## config.mk

```make
export PLATFORM = ihp-sg13g2
export DESIGN_NAME = lsu_mem_ctrl
export DESIGN_NICKNAME = d
export VERILOG_FILES = /design/src/rtl/lsu_pkg.sv /design/src/rtl/lsu_lane_align.sv /design/src/rtl/lsu_mem_ctrl.sv
export SDC_FILE = /design/constraint.sdc
export NUM_CORES = 1
export LEC_CHECK = 0
export BUFFER_PORTS_ARGS = -buffer_cell sg13g2_buf_2
export CAP_MARGIN = 20
export CORE_MARGIN = 22
export CORE_UTILIZATION = 57
export CTS_BUF_LIST = sg13g2_buf_16
export DETAILED_ROUTE_END_ITERATION = 7
export GPL_TIMING_DRIVEN = 0
export PLACE_DENSITY = 0.95
export SYNTH_ARGS = -nofsm -noshare
export SYNTH_HDL_FRONTEND = slang
export SYNTH_SLANG_ARGS = --single-unit
```

## constraint.sdc

```tcl
create_clock -name clk -period 1.7 [get_ports clk]
set_input_delay 0.085 -clock clk [delete_from_list [all_inputs] [get_ports clk]]
set_output_delay 0.085 -clock clk [all_outputs]
set_load 0.02 [all_outputs]
```

## src/rtl/lsu_pkg.sv

```systemverilog
// Shared types and helpers for the load/store unit memory controller.
package lsu_pkg;

  localparam int WORD_W = 32;

  typedef enum logic [2:0] {
    IDLE,
    READ,
    RMW_READ,
    WRITE,
    RESP
  } state_t;

  localparam logic [1:0] SZ_BYTE = 2'b00;
  localparam logic [1:0] SZ_HALF = 2'b01;
  localparam logic [1:0] SZ_WORD = 2'b10;

  // Illegal size is always an error; misalignment only when checking is enabled.
  function automatic logic access_err(input logic [1:0] size, input logic [1:0] lo,
                                      input logic check);
    access_err = (size == 2'b11) ||
                 (check && (((size == SZ_HALF) && lo[0]) ||
                            ((size == SZ_WORD) && (lo != 2'b00))));
  endfunction

  function automatic logic [1:0] force_align(input logic [1:0] size, input logic [1:0] lo);
    case (size)
      SZ_HALF: force_align = {lo[1], 1'b0};
      SZ_WORD: force_align = 2'b00;
      default: force_align = lo;
    endcase
  endfunction

endpackage

```

## src/rtl/lsu_lane_align.sv

```systemverilog
// Byte-lane steering: extract/extend a load lane, or merge store data into an old word.
// Purely combinational; little-endian lanes selected by the low address bits.
module lsu_lane_align
  import lsu_pkg::*;
(
  input  logic [WORD_W-1:0] rd_word,
  input  logic [1:0]        offset,
  input  logic [1:0]        size,
  input  logic              is_signed,
  input  logic [WORD_W-1:0] wdata,
  output logic [WORD_W-1:0] load_data,
  output logic [WORD_W-1:0] merged
);

  logic [7:0]  byte_lane;
  logic [15:0] half_lane;

  always_comb begin
    byte_lane = rd_word[{offset, 3'b000} +: 8];
    half_lane = rd_word[{offset[1], 4'b0000} +: 16];
    load_data = rd_word;
    merged    = wdata;
    case (size)
      SZ_BYTE: begin
        load_data = {{24{is_signed & byte_lane[7]}}, byte_lane};
        merged    = rd_word;
        merged[{offset, 3'b000} +: 8] = wdata[7:0];
      end
      SZ_HALF: begin
        load_data = {{16{is_signed & half_lane[15]}}, half_lane};
        merged    = rd_word;
        merged[{offset[1], 4'b0000} +: 16] = wdata[15:0];
      end
      default: ;
    endcase
  end

endmodule

```

## src/rtl/lsu_mem_ctrl.sv

```systemverilog
// Core-side load/store initiator for a word-only data memory; sub-word stores use read-modify-write.
// Latency (MEM_LAT=1): load/word store 2, sub-word store 3, error 1; req_ready low until back in IDLE.
module lsu_mem_ctrl
  import lsu_pkg::*;
#(
  parameter int MEM_LAT     = 1,
  parameter bit CHECK_ALIGN = 1
) (
  input  logic              clk,
  input  logic              rst_n,
  input  logic              req_valid,
  output logic              req_ready,
  input  logic              req_write,
  input  logic [1:0]        req_size,
  input  logic              req_signed,
  input  logic [WORD_W-1:0] req_addr,
  input  logic [WORD_W-1:0] req_wdata,
  output logic              resp_valid,
  output logic [WORD_W-1:0] resp_rdata,
  output logic              resp_err,
  output logic [WORD_W-1:0] memAddress,
  output logic [WORD_W-1:0] memWriteData,
  output logic              memRead,
  output logic              memWrite,
  input  logic [WORD_W-1:0] memReadData
);

  localparam int CW = (MEM_LAT > 1) ? $clog2(MEM_LAT) : 1;
  localparam logic [CW-1:0] LAST = CW'(MEM_LAT - 1);

  state_t            state;
  logic [WORD_W-1:0] addr_q;
  logic [WORD_W-1:0] wdata_q;
  logic [1:0]        size_q;
  logic              write_q;
  logic              signed_q;
  logic [CW-1:0]     cnt_q;
  logic [WORD_W-1:0] load_data;
  logic [WORD_W-1:0] merged;

  assign req_ready = (state == IDLE);

  lsu_lane_align u_align (
    .rd_word  (memReadData),
    .offset   (addr_q[1:0]),
    .size     (size_q),
    .is_signed(signed_q),
    .wdata    (wdata_q),
    .load_data(load_data),
    .merged   (merged)
  );

  always_ff @(posedge clk or negedge rst_n) begin
    if (!rst_n) begin
      state        <= IDLE;
      addr_q       <= '0;
      wdata_q      <= '0;
      size_q       <= '0;
      write_q      <= 1'b0;
      signed_q     <= 1'b0;
      cnt_q        <= '0;
      resp_valid   <= 1'b0;
      resp_rdata   <= '0;
      resp_err     <= 1'b0;
      memAddress   <= '0;
      memWriteData <= '0;
      memRead      <= 1'b0;
      memWrite     <= 1'b0;
    end else begin
      resp_valid <= 1'b0;
      resp_rdata <= '0;
      resp_err   <= 1'b0;
      case (state)
        IDLE: begin
          if (req_valid) begin
            addr_q     <= {req_addr[WORD_W-1:2],
                           CHECK_ALIGN ? req_addr[1:0] : force_align(req_size, req_addr[1:0])};
            wdata_q    <= req_wdata;
            size_q     <= req_size;
            write_q    <= req_write;
            signed_q   <= req_signed;
            cnt_q      <= '0;
            memAddress <= {req_addr[WORD_W-1:2], 2'b00};
            if (access_err(req_size, req_addr[1:0], CHECK_ALIGN)) begin
              state      <= RESP;
              resp_valid <= 1'b1;
              resp_err   <= 1'b1;
            end else if (!req_write) begin
              state   <= READ;
              memRead <= 1'b1;
            end else if (req_size == SZ_WORD) begin
              state        <= WRITE;
              memWrite     <= 1'b1;
              memWriteData <= req_wdata;
            end else begin
              state   <= RMW_READ;
              memRead <= 1'b1;
            end
          end
        end
        READ, RMW_READ: begin
          // memReadData is consumed on the edge that ends the last wait cycle.
          if (cnt_q == LAST) begin
            cnt_q   <= '0;
            memRead <= 1'b0;
            if (write_q) begin
              state        <= WRITE;
              memWrite     <= 1'b1;
              memWriteData <= merged;
            end else begin
              state      <= RESP;
              resp_valid <= 1'b1;
              resp_rdata <= load_data;
            end
          end else begin
            cnt_q <= cnt_q + CW'(1);
          end
        end
        WRITE: begin
          memWrite   <= 1'b0;
          state      <= RESP;
          resp_valid <= 1'b1;
        end
        RESP: begin
          state        <= IDLE;
          memAddress   <= '0;
          memWriteData <= '0;
        end
        default: state <= IDLE;
      endcase
    end
  end

endmodule

```

==> flow_summary.yaml, run 1 <==
cts:
  cts-htree-levels: 5
  cts_sinks: 139
  path_clk_slew_ns: 0.02
  cts_max_path_buffers: 3
  cts-buffers-inserted: 49
  cts_tree: "done"
  cts_root_buf: "buf_16"
  clock_latency_ns: 0.29
layout:
  area_delta_synth_final_pct: 47.06
  diodes: 0
  n_fill_cell: 567
  final_nets: 1164
  final_cell_area_um2: 17670
  layout-drive-gt1-share_pct: 27.57
  multiInputGateArea_um2: 4228
  final-seq-area_um2: 6809
critical_path:
  r2r_end: "memWriteData[1]"
  critPathLaunchType: "flip-flop"
  worst-r2r-setup-slack_ns: 0.02
  worstPathRequired_ns: 1.85
  cp.arrival_ns: 1.83
  path_class: "reg2reg"
  cp_slowest_cell: "mux2_1"
  r2r_cells: 10
  crit_path_max_fanout: 8
  crit_chain: "buf_2 -> buf_2 -> nand2b_1 -> buf_4 -> buf_4 -> a21oi_1 -> buf_2 -> mux2_1 -> a22oi_1 -> a21oi_1"
  crit_path_frequent_cell: "buf_2"
  critPathMaxStageDelay_ns: 0.21
  reg2reg_from: "size_q[0]"
  endpoint_kind: "flip-flop"
place:
  port_buffers: 200
  place_congestion: 0.6171
  pre_cts_ws_ns: -0.03982
  dp_hpwl_mm: 26.28
  placed_area_um2: 14340
synthesis:
  synth-main-ff-cell: "dfrbpq_1"
  synthCells: 678
  syn_area_per_cell_um2: 17.72
  yosysSeqAreaShare_pct: 56.70
  synth_area_um2: 12010
  synth_cell_types: 31
  ys_ff_latch: 139
  ys_warn_count: 1
run_status:
  failed_checks: "max-fanout violations"
  outcome: "complete, but fails checks"
min_path:
  hold_path_end: "wdata_q[9]"
  min-delay-start: "req_wdata[9]"
  hold_class: "in2reg"
  hold_path_depth: 2
routing:
  vias_per_cell: 7.305
  wl_mm: 42.73
  drc_errors: 0
  dr_total_vias: 7816
  first_pass_iters: 5
  wl_per_cell_um: 39.93
  ant_nets: 0
  dr.first_iter.drc_count: 866
run:
  cap_violations: 0
timing:
  slew_viol_final: 0
  max_slew_margin_pct: 84.09
  fin_skew_ns: 0.006061
  finalHoldViolCount: 0
  clock.fmax_ghz: 0.5949
  fin_crit_sh_pct: 98.87
  setup_viol: 0
  worst_slack_ns: 0.01916
  tightest_slew_ns: 0.3989
  finalCriticalPeriod_ns: 1.681
  drv_fanout: 1
die:
  ios: 204
  row_count: 38
  start_util_pct: 57.69
  num_tap_cells: 0
  core_um2: 20820
  die_area_um2: 35790
  die_h_um: 189.2
  die_x_um: 189.2
power_and_ir_drop:
  combPwrFrac_pct: 34.4
  powerDensity_nw_per_um2: 1095
  irDropWorstVdd_v: 0.01410
  p_int_uw: 13120
  power.share.clock_pct: 29.2
  power_frac_seq_pct: 36.4
  p_sw_share_pct: 32.16
  leakagePower_uw: 0.4100
  switchingPower_uw: 6221
global_route:
  grt_start_max_net_pins: 17
  gr-usage-all-layers_pct: 15.35
  grt_pass1_vias: 7392
  grt_pass1_wl_mm: 60.29
  grt_overflow: 0
  antenna_found_initial: 0
## synth_stat cells (5+ instances only)
cell type,number,area [um^2]
buf_2,20,181.4
buf_4,5,72.58
nor2_1,9,65.32
inv_1,68,370.1
o21ai_1,54,489.9
nand2_1,60,435.5
nand2b_1,7,63.50
a22oi_1,90,976.4
a21o_1,8,101.6
a21oi_1,87,789.3
nand3_1,6,54.43
and2_1,7,63.50
mux2_1,45,816.5
buf_1,35,254.0
nor2b_1,13,117.9
dfrbpq_1,139,6809
## per-stage QoR
stage / TNS [ns] / cells / hold WS, ns / power (uW) / util, %
after floorplan: 0 / 679 / 0.1806 / 10440 / -
after global placement: -31.92 / 879 / 0.2521 / 12220 / 66.44
after detailed placement: -0.4015 / 948 / 0.2570 / 12730 / 68.85
after CTS: 0 / 1066 / 0.00001502 / 18790 / 84.38
after global routing: -0.01750 / 1070 / 0.0004375 / 19920 / 84.85
final: 0 / 1070 / 0.01984 / 19350 / 84.85
## worst max-delay path: cells and delay by family (launching register included)
kind	cells	cell delay (ns)
compound gates	3	0.42
buf+inv	5	0.61
flops	1	0.18
mux	1	0.21
simple gates	1	0.13
## timing repair
action,in CTS,in global routing
setup buffers,1,0
resized for setup,8,9
gates cloned,0,0
hold buffers,57,3
setup endpoints to repair,39,61
pin swaps,2,2
hold endpoints to repair,57,3
## sequential cells by signal, indices dropped and copies added (netlist names), 2 cells and up
signal and flops:
memWriteData 32, memAddress 30, size_q 2, state 3
wdata_q 32, resp_rdata 32, addr_q 2
## cells by family (layout without fill, tap and decap cells)
logic type,Yosys count,count (layout),share of synthesized area [%]
compound gates,242,242,19.99
flops,139,139,56.70
buf+inv,133,524,8.158
simple gates,117,117,8.173
mux,45,45,6.798
other cells,1,2,0.06043
xor+xnor,1,1,0.1209
## power by group through the flow
stage	Combinational, uW	Clock, uW	Sequential, uW
2_1_floorplan	3100	0	7340
5_1_grt	7010	5800	7110
4_1_cts	6200	5620	6970
6_report	6660	5650	7040
3_3_place_gp	5310	0	6910
3_5_place_dp	5790	0	6940
## final cells by class
cell class | count | share of cell area (%)
inverter | 69 | 2.136
clock inverter | 11 | 0.3389
multi-input combinational | 405 | 23.93
timing repair buffer | 331 | 18.95
clock buffer | 49 | 12.58
tie | 2 | 0.08216
sequential | 139 | 38.54
buffer | 64 | 3.440
## metal layers
metal / wire length, um / part of all wire (%) / GRT usage, % / vias to the layer above
Metal1: - / - / - / 3244
Metal2: 18830 / 44 / 38.62 / 3678
Metal3: 16930 / 40 / 21.73 / 817
Metal4: 6606 / 15 / 3.469 / 77
Metal5: 362 / 0.85 / 0 / -
## worst max path at each step
stage,startpoint,end,slack (ns),depth (start not counted)
2_1_floorplan,size_q[0],memWriteData[22],0.60,8
3_5_place_dp,state[2],memWriteData[31],-0.04,9
4_1_cts,state[2],wdata_q[7],0.005,9
6_report,size_q[0],memWriteData[1],0.02,10
5_1_grt,state[1],memWriteData[13],-0.01,10
3_3_place_gp,rst_n,memWriteData[27],-0.25,1
## cells in the final DEF (no fill, tap or decap), types with 4 or more instances in the layout
master | Yosys | layout
nand3_1 | 6 | 6
buf_2 | 20 | 228
a21o_1 | 8 | 8
buf_16 | 0 | 49
o21ai_1 | 54 | 54
buf_8 | 4 | 4
dfrbpq_1 | 139 | 139
buf_4 | 5 | 9
dlygate4sd3_1 | 0 | 60
buf_1 | 35 | 94
inv_1 | 68 | 79
nor2b_1 | 13 | 13
nand2b_1 | 7 | 7
a21oi_1 | 87 | 87
nand2_1 | 60 | 60
nor2_1 | 9 | 9
a22oi_1 | 90 | 90
and2_1 | 7 | 7
mux2_1 | 45 | 45
(Power assumes the default switching activity.)
==> run 2: changes to the inputs <==
--- a/config.mk
+++ b/config.mk
@@ -6,13 +6,14 @@
 export NUM_CORES = 1
 export LEC_CHECK = 0
 export BUFFER_PORTS_ARGS = -buffer_cell sg13g2_buf_2
-export CAP_MARGIN = 20
+export CAP_MARGIN = 10
 export CORE_MARGIN = 22
 export CORE_UTILIZATION = 57
 export CTS_BUF_LIST = sg13g2_buf_16
 export DETAILED_ROUTE_END_ITERATION = 7
 export GPL_TIMING_DRIVEN = 0
 export PLACE_DENSITY = 0.95
+export RECOVER_POWER = 50
 export SYNTH_ARGS = -nofsm -noshare
 export SYNTH_HDL_FRONTEND = slang
 export SYNTH_SLANG_ARGS = --single-unit
==> run 2 against run 1 <==
  * The run still ends with max-fanout violations unresolved
  * Clock-buffer cell count unchanged
  * Power down 0.78%
  * Global-route usage unchanged
  * Sequential share of layout area up 0.28 points
  * Flip-flop and latch count unchanged
  * Hold slack about the same
  * First-iteration DRC count up 3.2%
  * Fmax up 0.41%
  * Via count up 0.27%
==> flow_summary.yaml, run 2 (same netlist as run 1, synthesis figures left out) <==
run_status:
  outcome: "complete, but fails checks"
  failed_checks: "max-fanout violations"
power_and_ir_drop:
  powerDensity_nw_per_um2: 1094
  irDropWorstVdd_v: 0.01768
  leakagePower_uw: 0.4068
place:
  placed_area_um2: 14340
  place_congestion: 0.6171
  dp_hpwl_mm: 26.28
  port_buffers: 200
die:
  start_util_pct: 57.69
  die_h_um: 189.2
  die_area_um2: 35790
  row_count: 38
  ios: 204
  num_tap_cells: 0
  die_x_um: 189.2
  core_um2: 20820
critical_path:
  path_buf_inv: 5
  path_delay_family: "buffers and inverters"
  critPathLaunchType: "flip-flop"
  crit_chain: "buf_2 -> buf_2 -> nand2b_1 -> buf_4 -> buf_4 -> a21oi_1 -> buf_2 -> mux2_1 -> a22oi_1 -> a21oi_1"
  critPathMaxStageDelay_ns: 0.21
  path_class: "reg2reg"
  reg2reg_from: "size_q[0]"
  r2r_end: "memWriteData[1]"
  cp_slowest_cell: "mux2_1"
  r2r_cells: 10
  endpoint_kind: "flip-flop"
  cp.arrival_ns: 1.82
  cp-startpoint: "size_q[0]"
  crit_path_max_fanout: 8
  crit_path_frequent_cell: "buf_2"
  worstPathRequired_ns: 1.85
  worst-r2r-setup-slack_ns: 0.03
routing:
  ant_nets: 0
  wl_mm: 42.60
  vias_per_cell: 7.324
  dr_total_vias: 7837
  first_pass_iters: 6
  metal3WireLength_mm: 16.85
  wl_per_cell_um: 39.81
  wl_metal2_mm: 18.59
  wl_metal4_mm: 6.801
  dr.first_iter.drc_count: 894
  drc_errors: 0
global_route:
  gr-usage-all-layers_pct: 15.35
  grt_pass1_vias: 7392
  grt_pass1_wl_mm: 60.29
  antenna_found_initial: 0
  grt_overflow: 0
  grt_start_max_net_pins: 17
cts:
  clock_latency_ns: 0.29
  cts_root_buf: "buf_16"
  cts_max_path_buffers: 3
  path_clk_slew_ns: 0.02
  cts_tree: "done"
  cts-buffers-inserted: 49
  cts_sinks: 139
  cts-htree-levels: 5
timing:
  setup_viol: 0
  slew_viol_final: 0
  tns_ns: 0
  max_slew_margin_pct: 84.38
  fin_crit_sh_pct: 98.47
  whs_ns: 0.01971
  fin_skew_ns: 0.006297
  finalCriticalPeriod_ns: 1.674
  clock.fmax_ghz: 0.5974
  finalHoldViolCount: 0
  drv_fanout: 1
  tightest_slew_ns: 0.3918
layout:
  area_delta_synth_final_pct: 46.02
  top_regs: "memWriteData (32), resp_rdata (32), wdata_q (32)"
  final_common_cell: "buf_1"
  final_cell_mix: "buf_1 (163), buf_2 (159), dfrbpq_1 (139)"
  final_cell_area_um2: 17540
  diodes: 0
  layout-drive-gt1-share_pct: 21.12
  final_nets: 1164
  final_util_pct: 84.25
min_path:
  hold_path_depth: 2
  hold_path_end: "wdata_q[9]"
  min-delay-start: "req_wdata[9]"
  hold_class: "in2reg"
run:
  cap_violations: 0
==> run 2: changes by cell type in the layout (fill, tap and decap cells not counted) <==
cell	previous run	this run
buf_2	228	159
buf_1	94	163
==> run 2: final cells by class <==
class	instances	area [um^2]
sequential	139	6809
timing repair buffer	331	3222
multi-input combinational	405	4228
clock inverter	11	59.88
fill	620	3280
inverter	69	377.4
clock buffer	49	2223
buffer	64	607.8
tie	2	14.52
==> run 2: power by group <==
part	internal [uW]	total (uW)	switching, uW
clock network	4190	5650	1460
logic	2380	6520	4140
registers	6440	7030	586
total	13000	19200	6180
==> run 2: per-layer routing <==
layer,global-route usage (%),part of all wire (%)
Metal5,0,0.84
Metal4,3.469,16
Metal3,21.73,40
Metal2,38.62,44
==> run 2: per-stage QoR <==
step           cells  power, uW  setup WS, ns
5_1_grt         1070      19790     -0.009578
6_report        1070      19190       0.02607
4_1_cts         1066      18790      0.004979
3_3_place_gp     879      12220       -0.2532
2_1_floorplan    679      10440        0.6031
3_5_place_dp     948      12730      -0.03982
==> run 2: worst register-to-register path, stage by stage, from the launching register on <==
cell and delay (ns):
dfrbpq_1 0.18, buf_2 0.09, buf_2 0.14, nand2b_1 0.13, buf_4 0.10, buf_4 0.10, a21oi_1 0.11, buf_2 0.18
mux2_1 0.21, a22oi_1 0.17, a21oi_1 0.12
==> run 2: repair_timing <==
action	4_1_cts	5_1_grt
pin swaps	2	2
gates resized for setup	8	9
hold buffers	57	3
setup buffers	1	0
endpoints found under the hold margin	57	3
endpoints found under the setup margin	39	61
==> run 2: how the worst max path moves through the flow <==
stage | cells past startpoint | end
finish | 10 | memWriteData[1]
global route | 10 | memWriteData[13]
CTS | 9 | wdata_q[7]
detailed placement | 9 | memWriteData[31]
global placement | 1 | memWriteData[27]
floorplan | 8 | memWriteData[22]
